--- src/rtl/pulse_rr_distributor.sv ---
// Round-robin trigger distributor.
// Each trigger pulse goes to one of N_CH channels. The search starts at ptr
// and wraps from N_CH-1 back to 0. Masked channels are always skipped.
// mode 0 keeps a strict rotation: it drops the pulse when the next enabled
// channel is busy. mode 1 skips busy channels.
// Each channel is held busy for HOLD cycles after a dispatch.
// Dispatched and dropped pulses are counted with saturating counters.
module pulse_rr_distributor #(
  parameter int N_CH   = 4,
  parameter int PTR_W  = 2,
  parameter int HOLD   = 8,
  parameter int HOLD_W = 4,
  parameter int CNT_W  = 16
) (
  input  logic             clk,
  input  logic             reset,
  input  logic             in,
  input  logic [N_CH-1:0]  ch_en,
  input  logic             mode,
  input  logic             clr_cnt,
  output logic [N_CH-1:0]  out,
  output logic [N_CH-1:0]  busy,
  output logic [PTR_W-1:0] ptr,
  output logic [CNT_W-1:0] sent_cnt,
  output logic [CNT_W-1:0] drop_cnt
);

  logic [HOLD_W-1:0] hold [N_CH];

  logic [PTR_W:0]   cand;
  logic [PTR_W:0]   inc;
  logic             en_found;
  logic             free_found;
  logic [PTR_W-1:0] en_idx;
  logic [PTR_W-1:0] free_idx;
  logic [PTR_W-1:0] sel_idx;
  logic [PTR_W-1:0] ptr_nxt;
  logic             dispatch;
  logic             ptr_upd;
  logic             drop;

  // A channel is busy while its hold-off counter is non-zero
  always_comb begin
    busy = '0;
    for (int k = 0; k < N_CH; k++) begin
      busy[k] = (hold[k] != '0);
    end
  end

  // Scan from ptr with wrap; find first enabled and first enabled-and-free channel
  always_comb begin
    en_found   = 1'b0;
    free_found = 1'b0;
    en_idx     = '0;
    free_idx   = '0;
    cand       = '0;
    for (int i = 0; i < N_CH; i++) begin
      cand = {1'b0, ptr} + (PTR_W+1)'(i);
      if (cand >= (PTR_W+1)'(N_CH)) begin
        cand = cand - (PTR_W+1)'(N_CH);
      end
      if (!en_found && ch_en[cand[PTR_W-1:0]]) begin
        en_found = 1'b1;
        en_idx   = cand[PTR_W-1:0];
      end
      if (!free_found && ch_en[cand[PTR_W-1:0]] && !busy[cand[PTR_W-1:0]]) begin
        free_found = 1'b1;
        free_idx   = cand[PTR_W-1:0];
      end
    end
  end

  // Decide dispatch or drop for this cycle's pulse and where the pointer moves
  always_comb begin
    dispatch = 1'b0;
    ptr_upd  = 1'b0;
    sel_idx  = '0;
    if (in) begin
      if (mode) begin
        if (free_found) begin
          dispatch = 1'b1;
          ptr_upd  = 1'b1;
          sel_idx  = free_idx;
        end
      end else if (en_found) begin
        // Strict rotation advances past the target even when it drops the pulse
        sel_idx  = en_idx;
        ptr_upd  = 1'b1;
        dispatch = !busy[en_idx];
      end
    end
    drop    = in && !dispatch;
    inc     = {1'b0, sel_idx} + (PTR_W+1)'(1);
    ptr_nxt = (inc == (PTR_W+1)'(N_CH)) ? '0 : inc[PTR_W-1:0];
  end

  // Register the one-hot dispatch pulse and the round-robin pointer
  always_ff @(posedge clk) begin
    if (reset) begin
      out <= '0;
      ptr <= '0;
    end else begin
      out <= dispatch ? (N_CH'(1) << sel_idx) : '0;
      if (ptr_upd) begin
        ptr <= ptr_nxt;
      end
    end
  end

  // Hold-off counters: reload on dispatch, otherwise count down to zero
  always_ff @(posedge clk) begin
    if (reset) begin
      for (int k = 0; k < N_CH; k++) begin
        hold[k] <= '0;
      end
    end else begin
      for (int k = 0; k < N_CH; k++) begin
        if (dispatch && (sel_idx == PTR_W'(k))) begin
          hold[k] <= HOLD_W'(HOLD);
        end else if (hold[k] != '0) begin
          hold[k] <= hold[k] - 1'b1;
        end
      end
    end
  end

  // Saturating sent/drop counters; clear takes priority over counting
  always_ff @(posedge clk) begin
    if (reset || clr_cnt) begin
      sent_cnt <= '0;
      drop_cnt <= '0;
    end else begin
      if (dispatch && (sent_cnt != '1)) begin
        sent_cnt <= sent_cnt + 1'b1;
      end
      if (drop && (drop_cnt != '1)) begin
        drop_cnt <= drop_cnt + 1'b1;
      end
    end
  end

endmodule
--- config.mk ---
export PLATFORM = ihp-sg13g2
export DESIGN_NAME = pulse_rr_distributor
export DESIGN_NICKNAME = d
export VERILOG_FILES = /design/src/rtl/pulse_rr_distributor.sv
export SDC_FILE = /design/constraint.sdc
export NUM_CORES = 1
export LEC_CHECK = 0
export BUFFER_PORTS_ARGS = -buffer_cell sg13g2_buf_2
export CELL_PAD_IN_SITES_DETAIL_PLACEMENT = 1
export CELL_PAD_IN_SITES_GLOBAL_PLACEMENT = 2
export CORE_ASPECT_RATIO = 2
export CORE_MARGIN = 20
export CORE_UTILIZATION = 40
export DETAILED_ROUTE_END_ITERATION = 6
export HOLD_SLACK_MARGIN = 0.12
export MAX_ROUTING_LAYER = Metal4
export PLACE_DENSITY_LB_ADDON = 0.1
export SYNTH_ARGS = -nofsm -noshare
export SYNTH_HDL_FRONTEND = slang
export SYNTH_SLANG_ARGS = --single-unit
--- constraint.sdc ---
create_clock -name clk -period 4.1 [get_ports clk]
set_input_delay 0.615 -clock clk [delete_from_list [all_inputs] [get_ports clk]]
set_output_delay 0.615 -clock clk [all_outputs]
set_load 0.005 [all_outputs]
--- ihp-sg13g2_excerpts/config.mk ---
# Some lines of ihp-sg13g2/config.mk
# A value set with ?= is a default, which the design's own settings replace.
export DONT_USE_CELLS += \
sg13g2_lgcp_1 \
sg13g2_sighold \
sg13g2_slgcp_1 \
sg13g2_dfrbp_2
export CORE_MARGIN ?= 17.5
export PLACE_DENSITY ?= 0.65
export MIN_ROUTING_LAYER    ?= Metal2
export MAX_ROUTING_LAYER    ?= Metal5
--- ihp-sg13g2_excerpts/tech.lef ---
# Some lines of ihp-sg13g2/lef/sg13g2_tech.lef
LAYER Metal2
  TYPE ROUTING ;
  DIRECTION VERTICAL ;
  PITCH 0.48 ;
  WIDTH 0.20 ;
END Metal2
LAYER Metal3
  TYPE ROUTING ;
  DIRECTION HORIZONTAL ;
  PITCH 0.42 ;
  WIDTH 0.20 ;
END Metal3
LAYER Metal4
  TYPE ROUTING ;
  DIRECTION VERTICAL ;
  PITCH 0.48 ;
  WIDTH 0.20 ;
END Metal4
LAYER Metal5
  TYPE ROUTING ;
  DIRECTION HORIZONTAL ;
  PITCH 0.42 ;
  WIDTH 0.20 ;
END Metal5
# Some lines of ihp-sg13g2/lef/sg13g2_stdcell.lef
SITE CoreSite
  CLASS CORE ;
  SIZE 0.48 BY 3.78 ;
END CoreSite
--- ihp-sg13g2_excerpts/setRC.tcl ---
# Some lines of ihp-sg13g2/setRC.tcl
# kohm/um and pF/um, for estimates until the routed wires are extracted.
set_layer_rc -layer Metal2 -resistance 2.53519E-03 -capacitance 1.69121E-04
set_layer_rc -layer Metal3 -resistance 1.54329E-03 -capacitance 1.82832E-04
set_layer_rc -layer Metal4 -resistance 6.31424E-04 -capacitance 1.66454E-04
set_layer_rc -layer Metal5 -resistance 6.84051E-04 -capacitance 8.57431E-05
set_wire_rc -signal -resistance 2.07259E-03 -capacitance 1.73072E-04
set_wire_rc -clock -resistance 2.48603E-03 -capacitance 1.44812E-04
--- ihp-sg13g2_excerpts/cells.lib ---
/* An excerpt, not the whole library; the values are those that the flow read. It holds, for a
   selection of cell families, the type with the most instances after synthesis of the first run. It
   also covers part of the worst setup path after layout of the first run. Some of that path's arcs
   have their delay table, with only the index points near the path's slews and loads. Of an arc's
   conditions, only those that set its delay on the path are kept. The other tables are samples, cut
   to their first index points. Everything else is left out. */
/* ihp-sg13g2/lib/sg13g2_stdcell_typ_1p20V_25C.lib */
library (sg13g2_stdcell_typ_1p20V_25C) {
  delay_model : table_lookup;
  capacitive_load_unit (1,pf);
  leakage_power_unit : "1pW";
  time_unit : "1ns";
  voltage_unit : "1V";
  input_threshold_pct_fall : 50;
  input_threshold_pct_rise : 50;
  nom_temperature : 25;
  nom_voltage : 1.2;
  output_threshold_pct_fall : 50;
  output_threshold_pct_rise : 50;
  slew_lower_threshold_pct_fall : 20;
  slew_lower_threshold_pct_rise : 20;
  slew_upper_threshold_pct_fall : 80;
  slew_upper_threshold_pct_rise : 80;
  operating_conditions (sg13g2_stdcell_typ_1p20V_25C) {
    process : 1;
    temperature : 25;
    voltage : 1.2;
  }
  lu_table_template (TIMING_DELAY_7x7ds1) {
    variable_1 : input_net_transition;
    variable_2 : total_output_net_capacitance;
  }
  power_lut_template (passive_POWER_7x1ds1) {
    variable_1 : input_transition_time;
  }
  cell (sg13g2_a21o_2) {
    area : 14.5152;
    pin (X) {
      direction : "output";
      function : "((A1*A2)+B1)";
      max_capacitance : 0.6;
      timing () {
        related_pin : "B1";
        timing_sense : positive_unate;
        timing_type : combinational;
        when : "(A1 * !A2)";
        cell_rise (TIMING_DELAY_7x7ds1) {
          index_1 ("0.0966, 0.174");
          index_2 ("0.001, 0.0468");
          values ( \
            "0.0929691, 0.166065", \
            "0.116477, 0.192599" \
          );
        }
      }
    }
    pin (A1) {
      direction : "input";
      capacitance : 0.00289873;
      rise_capacitance : 0.00286464;
      fall_capacitance : 0.00293283;
    }
    pin (A2) {
      direction : "input";
      capacitance : 0.00289238;
      rise_capacitance : 0.00291945;
      fall_capacitance : 0.00286531;
    }
    pin (B1) {
      direction : "input";
      capacitance : 0.00274853;
      rise_capacitance : 0.00279527;
      fall_capacitance : 0.00270179;
    }
  }
  cell (sg13g2_a21oi_1) {
    area : 9.072;
    cell_leakage_power : 114.477;
    pin (Y) {
      direction : "output";
      function : "!((A1*A2)+B1)";
      max_capacitance : 0.3;
    }
    pin (A1) {
      direction : "input";
      capacitance : 0.00301392;
      rise_capacitance : 0.00298592;
      fall_capacitance : 0.00304192;
    }
    pin (A2) {
      direction : "input";
      capacitance : 0.00304949;
      rise_capacitance : 0.00309582;
      fall_capacitance : 0.00300316;
    }
    pin (B1) {
      direction : "input";
      capacitance : 0.00287829;
      rise_capacitance : 0.0029488;
      fall_capacitance : 0.00280779;
    }
  }
  cell (sg13g2_buf_1) {
    area : 7.2576;
    pin (X) {
      direction : "output";
      function : "A";
      max_capacitance : 0.3;
      timing () {
        related_pin : "A";
        timing_sense : positive_unate;
        timing_type : combinational;
        cell_rise (TIMING_DELAY_7x7ds1) {
          index_1 ("0.0186, 0.0966, 0.174, 0.3294, 0.6408");
          index_2 ("0.0234, 0.039, 0.0648");
          values ( \
            "0.115315, 0.158891, 0.230819", \
            "0.149228, 0.192875, 0.26469", \
            "0.170779, 0.214343, 0.286279", \
            "0.202704, 0.246186, 0.317797", \
            "0.249008, 0.292117, 0.363637" \
          );
        }
      }
    }
    pin (A) {
      direction : "input";
      capacitance : 0.00226339;
      rise_capacitance : 0.00229273;
      fall_capacitance : 0.00223405;
    }
  }
  cell (sg13g2_dfrbpq_1) {
    area : 48.9888;
    cell_leakage_power : 510.516;
    pin (Q) {
      direction : "output";
      function : "IQ";
      max_capacitance : 0.3;
      timing () {
        related_pin : "CLK";
        timing_sense : non_unate;
        timing_type : rising_edge;
        cell_fall (TIMING_DELAY_7x7ds1) {
          index_1 ("0.0186, 0.0966");
          index_2 ("0.0234, 0.039, 0.0648");
          values ( \
            "0.209118, 0.243731, 0.300859", \
            "0.246853, 0.281603, 0.338701" \
          );
        }
      }
    }
    pin (CLK) {
      direction : "input";
      capacitance : 0.00276968;
      rise_capacitance : 0.00296935;
      fall_capacitance : 0.00253673;
      internal_power () {
        rise_power (passive_POWER_7x1ds1) {
          index_1 ("0.0186, 0.0966");
          values ( \
            "0.0110468, 0.0106605" \
          );
        }
      }
    }
    pin (D) {
      direction : "input";
      capacitance : 0.00141962;
      rise_capacitance : 0.00140953;
      fall_capacitance : 0.00142972;
    }
    pin (RESET_B) {
      direction : "input";
      capacitance : 0.00508666;
      rise_capacitance : 0.00509659;
      fall_capacitance : 0.00507838;
    }
    ff (IQ,IQN) {
      clear : "RESET_B'";
      clocked_on : "CLK";
      next_state : "D";
    }
  }
  cell (sg13g2_inv_1) {
    area : 5.4432;
    cell_leakage_power : 63.0032;
    pin (Y) {
      direction : "output";
      function : "!(A)";
      max_capacitance : 0.3;
    }
    pin (A) {
      direction : "input";
      capacitance : 0.00286745;
      rise_capacitance : 0.0029192;
      fall_capacitance : 0.00281571;
    }
  }
  cell (sg13g2_inv_2) {
    area : 7.2576;
    pin (Y) {
      direction : "output";
      function : "!(A)";
      max_capacitance : 0.6;
      timing () {
        related_pin : "A";
        timing_sense : negative_unate;
        timing_type : combinational;
        cell_fall (TIMING_DELAY_7x7ds1) {
          index_1 ("0.174, 0.3294, 0.6408, 1.263");
          index_2 ("0.001, 0.0468");
          values ( \
            "0.0429622, 0.15119", \
            "0.0539328, 0.201876", \
            "0.0687964, 0.27678", \
            "0.0883517, 0.380479" \
          );
        }
      }
    }
    pin (A) {
      direction : "input";
      capacitance : 0.00567488;
      rise_capacitance : 0.0057764;
      fall_capacitance : 0.00557335;
    }
  }
  cell (sg13g2_nand3_1) {
    area : 9.072;
    cell_leakage_power : 87.1848;
    pin (Y) {
      direction : "output";
      function : "!(A*B*C)";
      max_capacitance : 0.3;
      timing () {
        related_pin : "C";
        timing_sense : negative_unate;
        timing_type : combinational;
        cell_fall (TIMING_DELAY_7x7ds1) {
          index_1 ("0.0186, 0.0966, 0.174, 0.3294");
          index_2 ("0.001, 0.0234");
          values ( \
            "0.0571511, 0.192513", \
            "0.0828929, 0.223763", \
            "0.099889, 0.250183", \
            "0.123249, 0.295429" \
          );
        }
      }
    }
    pin (A) {
      direction : "input";
      capacitance : 0.00287977;
      rise_capacitance : 0.00291574;
      fall_capacitance : 0.0028438;
    }
    pin (B) {
      direction : "input";
      capacitance : 0.00300949;
      rise_capacitance : 0.00311491;
      fall_capacitance : 0.00290407;
    }
    pin (C) {
      direction : "input";
      capacitance : 0.00297917;
      rise_capacitance : 0.00310025;
      fall_capacitance : 0.00285809;
    }
  }
  cell (sg13g2_nor4_2) {
    area : 21.7728;
    pin (Y) {
      direction : "output";
      function : "!(A+B+C+D)";
      max_capacitance : 0.6;
      timing () {
        related_pin : "B";
        timing_sense : negative_unate;
        timing_type : combinational;
        cell_rise (TIMING_DELAY_7x7ds1) {
          index_1 ("0.0186, 0.0966, 0.174");
          index_2 ("0.001, 0.0468");
          values ( \
            "0.106402, 0.381209", \
            "0.131772, 0.407908", \
            "0.148284, 0.429142" \
          );
        }
      }
    }
    pin (A) {
      direction : "input";
      capacitance : 0.00575888;
      rise_capacitance : 0.00569235;
      fall_capacitance : 0.0058254;
    }
    pin (B) {
      direction : "input";
      capacitance : 0.00571716;
      rise_capacitance : 0.00569981;
      fall_capacitance : 0.0057345;
    }
    pin (C) {
      direction : "input";
      capacitance : 0.00567206;
      rise_capacitance : 0.00570015;
      fall_capacitance : 0.00564397;
    }
    pin (D) {
      direction : "input";
      capacitance : 0.00553397;
      rise_capacitance : 0.00571868;
      fall_capacitance : 0.00534926;
    }
  }
  cell (sg13g2_o21ai_1) {
    area : 9.072;
    cell_leakage_power : 126.64;
    pin (Y) {
      direction : "output";
      function : "!((A1+A2)*B1)";
      max_capacitance : 0.3;
    }
    pin (A1) {
      direction : "input";
      capacitance : 0.00337155;
      rise_capacitance : 0.00346418;
      fall_capacitance : 0.00327892;
    }
    pin (A2) {
      direction : "input";
      capacitance : 0.0033406;
      rise_capacitance : 0.00352754;
      fall_capacitance : 0.00315366;
    }
    pin (B1) {
      direction : "input";
      capacitance : 0.00320963;
      rise_capacitance : 0.00329962;
      fall_capacitance : 0.00311964;
    }
  }
}
After elaboration in Yosys (flattened, before gate mapping)
Memory sizes are Yosys's and may differ from the RTL's.
Cells that the tools add are included.
Widths: inputs -> output; s select.

operators by class
  $add $sub $neg = 14
  order comparisons = 9
  equality and inequality tests = 6
  shift-type cells = 1
  multiplexer cells = 88
  bitwise gates (word level) = 9
  reductions and logical operators = 36

operator list
  kind                   count
  $mux 1                 54
  $mux 2                 17
  $add 16x1->16 const B  2
  $mux 4                 8
  $ne 16x16->1 const B   2
  $bmux 1 s2             9
  $logic_and 1x1->1      17
  $reduce_bool 4->1      4
  $sub 4x1->4 const B    4
  $lt 2x3->1 const B     5
  $logic_not 1->1        12
  $ge 3x3->1 const B     3
  $or 1x1->1             8
  $sub 2x1->2 const B    4
  $add 2x1->3 const B    2
  $add 2x2->3 const B    2
  $eq 2x2->1 const B     2
  $shl 1x2->4 const A    1
  $eq 3x3->1 const B     1
  $ge 2x3->1 const B     1
  $eq 2x1->1 const B     1
  $logic_not 2->1        1
  $reduce_or 2->1        1
  $logic_or 1x1->1       1
  $not 1->1              1

word-level totals
  register bits = 38
  RAM bits = 16
  input bits = 9
  output and inout port bits = 42
  logic and storage cells = 168
  memories kept = 1

memories
  name  depth  width  read ports  clocked after Yosys merged registers in  wr ports  line  RTL
  hold  4      4      4           0                                        4         28    logic [HOLD_W-1:0] hold [N_CH];

Depth between registers and ports, before layout
Gate-level depths: netlist of the first run.

  depth after elaboration = 29
  depth in mapped cells = 11
  depth with buffers taken out = 9

Worst setup path after synthesis of the first run
No wires, ideal clock.

  kind = input-to-reg
  start point = in ch_en[2]
  end point = reg sent_cnt[7]
  library setup time = 0.118 ns
  arrival = 1.848 ns
  required time = 3.982 ns
  path slack = 2.134 ns
  stages = 10
  path buffers = 2
  cells stage by stage = nor2b_1 nand3b_1 a21oi_1 mux4_1 nand2_1 a221oi_1 buf_2 buf_8 nand3_1 mux2_1

on the way
  cells in the longest elaborated chain, start to end = 20
  elaborated cells between the ends (all ways) = 44
  classes of those cells = mux: 26; reduce/logical: 18

RTL lines
  item                                                 line  RTL
  from (decl)                                          18    input logic [N_CH-1:0] ch_en,
  branches (longest 17 deep; another with $bmux 1 s2)  --
  $mux 1 (*)                                           79    if (mode) begin
  $mux 1 (*)                                           78    if (in) begin
  $logic_and 1x1->1 (*)                                133   if (dispatch && (sent_cnt != '1)) begin
  to (signal assigned)                                 134   sent_cnt <= sent_cnt + 1'b1;
  to (decl)                                            24    output logic [CNT_W-1:0] sent_cnt,

Mark *: on every way between the ends. The select of a mux whose other input is x is not followed.
A chain may end at the register's enable or synchronous reset.

Cells and area after synthesis of the first run, for the excerpt's cell types
instances and area
  library cell                   count  total area (um^2)
  dfrbpq_1                       54     2645.4
  a21oi_1                        48     435.5
  inv_1                          27     147.0
  o21ai_1                        26     235.9
  nand3_1                        25     226.8
  buf_1                          9      65.3
  nor4_2                         4      87.1
  inv_2                          2      14.5
  a21o_2                         1      14.5
  types not in the excerpt (24)  167    1805.0
  all cells                      363    5677.0

Worst setup path after layout of the first run, arc by arc
Extracted parasitics: loads include the wires, and delays are computed at the effective capacitance, not at the whole load.

start of the path
  kind = reg-to-reg
  launch clock arrival = 0.1767 ns

arc by arc
  library cell  pins      edges         input wire delay (ns)  input slew (ns)  fanout  load capacitance (pF)  cell delay (ns)
  dfrbpq_1      CLK -> Q  rise -> fall  0.0000                 0.0320           6       0.0309                 0.2320
  nor4_2        B -> Y    fall -> rise  0.0003                 0.1001           6       0.0456                 0.4006
  inv_2         A -> Y    rise -> fall  0.0024                 0.4262           4       0.0156                 0.1116
  a221oi_1      A2 -> Y   fall -> rise  0.0001                 0.0872           1       0.0063                 0.1928
  a21o_2        B1 -> X   rise -> rise  0.0001                 0.1457           2       0.0132                 0.1278
  a21oi_2       A2 -> Y   rise -> fall  0.0002                 0.0435           4       0.0175                 0.0856
  a21o_1        A2 -> X   fall -> fall  0.0001                 0.0908           5       0.0230                 0.1930
  a221oi_1      A1 -> Y   fall -> rise  0.0003                 0.0851           8       0.0335                 0.4220
  buf_1         A -> X    rise -> rise  0.0005                 0.4670           8       0.0335                 0.2511
  buf_1         A -> X    rise -> rise  0.0003                 0.1445           8       0.0363                 0.1982
  nand3_1       C -> Y    rise -> fall  0.0007                 0.1536           1       0.0048                 0.1204
  a21oi_1       A2 -> Y   fall -> rise  0.0000                 0.0717           1       0.0032                 0.0876

at the end point
  arrival = 2.6046 ns
  required time = 4.1486 ns
  path slack = 1.5440 ns

==> impl_metrics.ini, run 1 <==
[clock_network]
clock-root-buffer = buf_8
path_clk_slew_ps = 30
htree_levels = 3
cts_hold_buf = 0
cts_sinks = 54
ctsResizeCount = 0
clock_latency_ps = 180
post-cts-setup-buffers = 0
cts_buffer_depth = 2
cts_tree = built
cts_buffers = 9

[sta]
fmax_ghz = 0.3912
finalSetupViolations = 0
timing.final.hold_violations = 0
rsz0062_at_grt = no
tightest_slew_ps = 507.9
skew_ps = 2.633
worst_slack_ps = 1544
final_max_slew_viol_count = 0
fin_tns_setup_ps = 0
period_share_pct = 62.34
drv_fanout = 0
max-slew-margin-rel_pct = 79.74
min_period_ps = 2556

[synthesis]
ys.warnings.count = 1
syn_inst = 363
netlist_area_mm2 = 0.005677
syn_avg_cell_area_um2 = 15.64
synth.distinct_cells = 33
synth_seq_area_share_pct = 46.60
ys_ff_latch = 54

[finish]
nets = 488
syn2layout_area_growth_pct = 18.54
layout_common_cells = 54 x dfrbpq_1, 54 x tiehi, 50 x buf_2, 48 x a21oi_1, 29 x inv_1
drive_gt1_share_pct = 14.20
final_area_mm2 = 0.006730
diodes = 0
final_core_util_pct = 49.29

[worst_setup_path]
start_kind = register
arrival_ps = 2600
critPathMaxStageDelay_ps = 420
cp.required_ps = 4150
cpMaxStageDelayCell = a221oi_1
cp_top_family = compound AO/OA/AOI/OAI gates
rr_worst_depth = 11
critPathMaxFanout = 8
crit_type = reg2reg
path_cells = nor4_2 > inv_2 > a221oi_1 > a21o_2 > a21oi_2 > a21o_1 > a221oi_1 > buf_1 > buf_1 > nand3_1 > a21oi_1
crit_buf_inv = 3
cp.depth = 11
cp-end-kind = register

[grt]
grt_max_degree = 9
grt_usage_pct = 9.255
grt_pass1_vias = 2856
grt_pass1_wl_mm = 18.92
overflow = 0
antenna_found_initial = 0

[drt]
drt-total-wl_mm = 11.99
vias = 2822
first_pass_iters = 4
wl_metal2_mm = 7.596
metal3_length_mm = 3.971
wl_per_cell_um = 25.03
drt_iter0_drc = 181
drt_drc_violations_left = 0
drtAntennaViolNets = 0
route.metal4.wl_um = 420
vias_per_cell = 5.891

[pwr]
combPwrFrac_pct = 27.6
clockPowerShare_pct = 18.8
powerDensity_mw_per_mm2 = 230.3
p_int_mw = 1.117
switching_share_pct = 27.89
p_leak_nw = 406.8
vdd_drop_max_mv = 1.704
power_frac_seq_pct = 53.6
power_switching_mw = 0.4324

[die]
start_util_pct = 41.58
fp-row-count = 43
well_tap_count = 0
die_y_um = 208.5
dieWidth_um = 124.2
die-area_mm2 = 0.02590
ios = 51
core-area_mm2 = 0.01365

[placement]
gp_congestion = 0.6316
dp_slack_ps = 1386
hpwl_mm = 9.769
io_buffers = 50
placed_area_mm2 = 0.006506

[status]
outcome = completed

[min_path]
min_path_cells = 2
hold_path.class = reg2reg

[job]
max-cap-violations = 0
==> cells in the mapped netlist <==
cell | n | area, µm²
nor4_1 | 4 | 43.55
nand3_1 | 25 | 226.8
a221oi_1 | 4 | 58.06
inv_2 | 2 | 14.52
buf_8 | 1 | 23.59
xor2_1 | 4 | 58.06
buf_1 | 9 | 65.32
and3_1 | 3 | 38.10
tiehi | 1 | 7.258
nor2_1 | 18 | 130.6
nand2_1 | 13 | 94.35
or2_1 | 4 | 36.29
a21oi_2 | 2 | 29.03
mux4_1 | 1 | 38.10
o21ai_1 | 26 | 235.9
a21o_1 | 11 | 139.7
a21oi_1 | 48 | 435.5
or3_1 | 12 | 152.4
inv_1 | 27 | 147.0
nand3b_1 | 4 | 50.80
and4_1 | 7 | 101.6
buf_2 | 4 | 36.29
nor4_2 | 4 | 87.09
a21o_2 | 1 | 14.52
nand4_1 | 8 | 87.09
a22oi_1 | 8 | 86.79
and2_1 | 16 | 145.2
xnor2_1 | 4 | 58.06
nor3_1 | 17 | 154.2
dfrbpq_1 | 54 | 2645
mux2_1 | 5 | 90.72
nor2b_1 | 6 | 54.43
nand2b_1 | 10 | 90.72
==> sequential cells by signal, indices dropped and copies added, names as in the netlist <==
name and cells:
drop_cnt 16, hold 16, out 4, ptr 2, sent_cnt 16
==> layout make-up <==
| class | instances | area [µm²] |
|---|---|---|
| tie cells | 54 | 391.9 |
| repair buffers | 66 | 569.7 |
| fillers | 1009 | 6924 |
| clock buffers | 9 | 212.3 |
| flip-flops and latches | 54 | 2645 |
| multi-input cells | 265 | 2738 |
| clock inverters | 2 | 10.89 |
| inverters | 29 | 161.5 |
==> power by group through the flow <==
stage / sequential, mW / clock (mW) / combinational, mW
2_1_floorplan: 0.828 / 0 / 0.303
3_3_place_gp: 0.835 / 0 / 0.429
3_5_place_dp: 0.838 / 0 / 0.432
4_1_cts: 0.831 / 0.304 / 0.434
5_1_grt: 0.837 / 0.321 / 0.477
6_report: 0.831 / 0.291 / 0.428
==> final timing paths <==
path | start | endpoint | slack (ps)
setup / recovery | hold[0][0] | sent_cnt[4] | 1540
hold / removal | hold[2][3] | hold[2][3] | 320
hold reg to reg | hold[2][3] | hold[2][3] | 320
setup reg to reg | hold[0][0] | sent_cnt[4] | 1540
==> per-stage QoR <==
step	instances	hold WS, ps	power (mW)
floorplan	416	286.1	1.130
global placement	468	312.6	1.264
detailed placement	468	317.6	1.270
CTS	479	326.0	1.569
global route	479	342.5	1.635
finish	479	319.6	1.550
==> layer usage <==
metal	GRT usage, %	share of wire, %
Metal2	20.71	63
Metal5	-	0
Metal3	7.474	33
Metal4	0.2219	3.5
==> logic make-up (layout without fill, tap and decap cells) <==
| family | after synthesis | count (layout) | synth area share [%] |
|---|---|---|---|
| multiplexers | 6 | 6 | 2.269 |
| flip-flops | 54 | 54 | 46.60 |
| other | 1 | 54 | 0.1278 |
| XOR/XNOR | 8 | 8 | 2.045 |
| AO/OA/AOI/OAI | 100 | 100 | 17.61 |
| AND/OR/NAND/NOR | 151 | 151 | 26.30 |
| buffers and inverters | 43 | 106 | 5.050 |
==> worst reg2reg max path, delay by kind of cell, from the launching register on <==
family                 cells  stage delay [ps]
AND/OR/NAND/NOR            2              520
AO/OA/AOI/OAI              6             1110
flip-flops                 1              230
buffers and inverters      3              560
No activity file was read; power rests on OpenSTA's default activity.
==> run 2: changes to the inputs <==
Settings changed: CORE_UTILIZATION 40 to 38.
Clock period 4.1 ns to 2.4 ns, I/O delays scaled along.
==> impl_metrics.ini, run 2 (synthesis results as in run 1) <==
[drt]
vias = 2911
drt_iter0_drc = 160
first_pass_iters = 4
drtAntennaViolNets = 0
wl_per_cell_um = 25.80
vias_per_cell = 6.014
drt-total-wl_mm = 12.49
drt_drc_violations_left = 0

[worst_setup_path]
cp_common_cell = nand4_1
path_cells = and4_1 > nand4_1 > or2_1 > nor3_1 > nand4_1 > nand4_1 > buf_1 > buf_1 > or3_1 > a21oi_1
critPathMaxFanout = 8
crit_buf_inv = 2
r2r_start = drop_cnt[1]
cp-end-kind = register
cp.required_ps = 2450
rrSetupSlack_ps = 320
cpMaxStageDelayCell = dfrbpq_1
crit_type = reg2reg
start_kind = register
cp_top_family = simple AND/OR/NAND/NOR gates
critPathMaxStageDelay_ps = 260
cp-startpoint = drop_cnt[1]
arrival_ps = 2140

[sta]
tightest_slew_ps = 377.9
period_share_pct = 86.87
timing.final.hold_violations = 0
drv_fanout = 0
finalSetupViolations = 0
worst_slack_ps = 315.0
hold_slack_ps = 323.0
fin_tns_setup_ps = 0
min_period_ps = 2085
fmax_ghz = 0.4796
rsz0062_at_grt = no
max-slew-margin-rel_pct = 84.93
skew_ps = 2.651
final_max_slew_viol_count = 0

[clock_network]
cts_buffer_depth = 2
ctsResizeCount = 0
cts_hold_buf = 0
clock-root-buffer = buf_8
cts_sinks = 54
cts_tree = built
post-cts-setup-buffers = 0
cts_buffers = 9
clock_latency_ps = 180
htree_levels = 3
path_clk_slew_ps = 30

[finish]
layout_common_cells = 54 x dfrbpq_1, 54 x tiehi, 52 x buf_2, 48 x a21oi_1, 29 x inv_1
drive_gt1_share_pct = 14.46
diodes = 0
final_core_util_pct = 46.32
reg.largest.list = drop_cnt (16), hold (16), sent_cnt (16)
nets = 493
finalNonFillerCells = 484
syn2layout_area_growth_pct = 19.24

[die]
fp-row-count = 45
well_tap_count = 0
ios = 51
die-area_mm2 = 0.02691
die_y_um = 212.9
start_util_pct = 38.85
core-area_mm2 = 0.01462
dieWidth_um = 126.4

[pwr]
combPwrFrac_pct = 28.7
vdd_drop_max_mv = 3.236
power_switching_mw = 0.7689
p_leak_nw = 469.2
p_int_mw = 1.926
powerDensity_mw_per_mm2 = 398.2
switching_share_pct = 28.52
clockPowerShare_pct = 18.7
power_frac_seq_pct = 52.6

[status]
outcome = completed

[grt]
grt_max_degree = 9
overflow = 0
grt_usage_pct = 9.235
grt_pass1_vias = 2824
antenna_found_initial = 0
grt_pass1_wl_mm = 19.51

[placement]
gp_congestion = 0.6493
hpwl_mm = 10.12
dp_slack_ps = 240.0
io_buffers = 50
place_inst = 473

[min_path]
hold_path.class = reg2reg
hp-start = hold[3][3]

[job]
max-cap-violations = 0
==> run 2: path summary, 6_finish.rpt <==
kind	end	depth (start not counted)
worst max-delay path	drop_cnt[2]	10
worst min-delay path	hold[3][3]	2
worst max register to register	drop_cnt[2]	10
worst min register to register	hold[3][3]	2
==> run 2: stage by stage <==
| stage | total power [mW] | instance area (µm²) |
|---|---|---|
| after global routing | 2.834 | 6770 |
| after detailed placement | 2.200 | 6546 |
| final | 2.696 | 6770 |
| after global placement | 2.187 | 6546 |
| after floorplan | 1.931 | 6062 |
| after CTS | 2.713 | 6770 |
==> run 2: worst register-to-register path, stage delays in order, from the launching register on <==
cell and delay (ps):
dfrbpq_1 260, and4_1 230, nand4_1 230, or2_1 190, nor3_1 120, nand4_1 240
nand4_1 120, buf_1 190, buf_1 210, or3_1 120, a21oi_1 60
==> run 2: power groups by stage <==
stage / logic, mW / clock network (mW) / registers [mW]
5_1_grt: 0.858 / 0.550 / 1.43
3_5_place_dp: 0.770 / 0 / 1.43
3_3_place_gp: 0.761 / 0 / 1.43
4_1_cts: 0.775 / 0.521 / 1.42
2_1_floorplan: 0.517 / 0 / 1.41
6_report: 0.775 / 0.503 / 1.42
==> run 2: layout make-up <==
type | instances | area (µm²)
inverter | 29 | 161.5
multi-input combinational | 265 | 2738
clock inverter | 2 | 10.89
fill | 1065 | 7845
timing repair buffer | 71 | 609.6
sequential | 54 | 2645
clock buffer | 9 | 212.3
tie | 54 | 391.9
==> run 2: routing by layer <==
layer	wire length [µm]	GRT usage (%)	share of wire, %	vias to the layer above
Metal1	-	-	-	1540
Metal2	7892	20.49	63	1326
Metal3	4272	7.695	34	45
Metal4	320	0	2.6	0
Metal5	0	-	0	-
==> run 3: changes to the inputs <==
Settings changed: BUFFER_PORTS_ARGS -buffer_cell sg13g2_buf_2 to default, CORE_UTILIZATION 38 to 41, DONT_BUFFER_PORTS from default to 1, RECOVER_POWER from default to 25.
==> impl_metrics.ini, run 3 (synthesis results as in run 1) <==
[status]
outcome = completed

[sta]
skew_ps = 2.037
fmax_ghz = 0.4730
final_max_slew_viol_count = 0
tightest_slew_ps = 445.4
max-slew-margin-rel_pct = 82.24
drv_fanout = 0
fin_tns_setup_ps = 0
finalSetupViolations = 0
period_share_pct = 88.10
timing.final.hold_violations = 0
min_period_ps = 2114
rsz0062_at_grt = no

[grt]
grt_pass1_vias = 2639
grt_pass1_wl_mm = 18.94
grt_usage_pct = 9.527
grt_max_degree = 18
antenna_found_initial = 0
overflow = 0

[drt]
vias_per_cell = 6.240
drt_iter0_drc = 150
drt-total-wl_mm = 12.23
first_pass_iters = 4
route.metal4.wl_um = 241
wl_per_cell_um = 28.18
metal3_length_mm = 4.310
drt_drc_violations_left = 0
vias = 2708
drtAntennaViolNets = 0
wl_metal2_mm = 7.681

[placement]
gp_congestion = 0.6242
hpwl_mm = 9.793
placed_area_mm2 = 0.006093
io_buffers = 0

[finish]
diodes = 0
reg.largest.list = drop_cnt (16), hold (16), sent_cnt (16)
layout_common_cells = 54 x dfrbpq_1, 54 x tiehi, 48 x a21oi_1, 29 x inv_1, 26 x o21ai_1
drive_gt1_share_pct = 4.608
final_area_mm2 = 0.006316
nets = 443
syn2layout_area_growth_pct = 11.25

[worst_setup_path]
r2r-end = drop_cnt[11]
critPathMaxFanout = 8
arrival_ps = 2170
r2r_start = ptr[0]
cp-end-kind = register
cp.required_ps = 2450
rr_worst_depth = 10
start_kind = register
rrSetupSlack_ps = 290
crit_type = reg2reg

[pwr]
p_leak_nw = 427.3
powerDensity_mw_per_mm2 = 415.3
finalPower_mw = 2.623
vdd_drop_max_mv = 3.418

[clock_network]
cts_sinks = 54
path_clk_slew_ps = 30
clock-root-buffer = buf_8
htree_levels = 3
ctsResizeCount = 0
clock_latency_ps = 180
cts_buffers = 9
cts_buffer_depth = 2
cts_hold_buf = 0
cts_tree = built
post-cts-setup-buffers = 0

[die]
dieWidth_um = 123.2
die-area_mm2 = 0.02543
ios = 51
well_tap_count = 0
die_y_um = 206.4
core-area_mm2 = 0.01350
fp-row-count = 43
start_util_pct = 42.06

[min_path]
hp-start = reset
min_path_cells = 1
min_to = hold[3][2]
hold_path.class = in2reg

[job]
max-cap-violations = 0
==> run 3: cell types whose count changed in the layout (fill, tap and decap cells not counted) <==
cell,delta
buf_2,-50
==> run 3: per-stage QoR <==
step	utilization (%)	instances	setup slack [ps]	hold slack, ps
after floorplan	-	416	688.3	286.1
after global placement	45.14	423	308.7	309.6
after detailed placement	45.14	423	274.9	320.1
after CTS	46.79	434	270.4	228.5
after global routing	46.79	434	81.87	221.4
final	46.79	434	285.6	232.9
==> run 3: worst max-delay path by stage <==
stage / startpoint / end / slack (ps) / cells after the start
3_5_place_dp: ch_en[2] / drop_cnt[11] / 270 / 9
6_report: ptr[0] / drop_cnt[11] / 290 / 10
4_1_cts: hold[3][0] / sent_cnt[12] / 270 / 9
3_3_place_gp: hold[3][0] / sent_cnt[5] / 310 / 9
5_1_grt: ptr[1] / drop_cnt[11] / 80 / 9
2_1_floorplan: hold[0][0] / sent_cnt[7] / 690 / 11
==> run 3: cell type report <==
class | instances | area (µm²)
Tie cell | 54 | 391.9
Clock inverter | 2 | 10.89
Inverter | 29 | 161.5
Multi-Input combinational cell | 265 | 2738
Sequential cell | 54 | 2645
Timing Repair Buffer | 21 | 156.0
Fill cell | 977 | 7181
Clock buffer | 9 | 212.3
==> run 3: worst max-delay path, cell delays in order (launching register included) <==
cell	delay, ps
dfrbpq_1	240
buf_1	190
nand2b_1	130
a221oi_1	80
a21o_2	170
a21oi_2	110
a21o_1	200
nand4_1	390
buf_1	230
or3_1	160
a21oi_1	80
==> run 3: metal layers <==
layer   track usage, %  share of wire, %
Metal5               -                 0
Metal4          0.2260               2.0
Metal3           8.006                35
Metal2           20.91                63
==> run 3: power by group <==
group          internal (mW)  switching, mW
combinational          0.261          0.438
clock                  0.279          0.225
sequential              1.35         0.0752
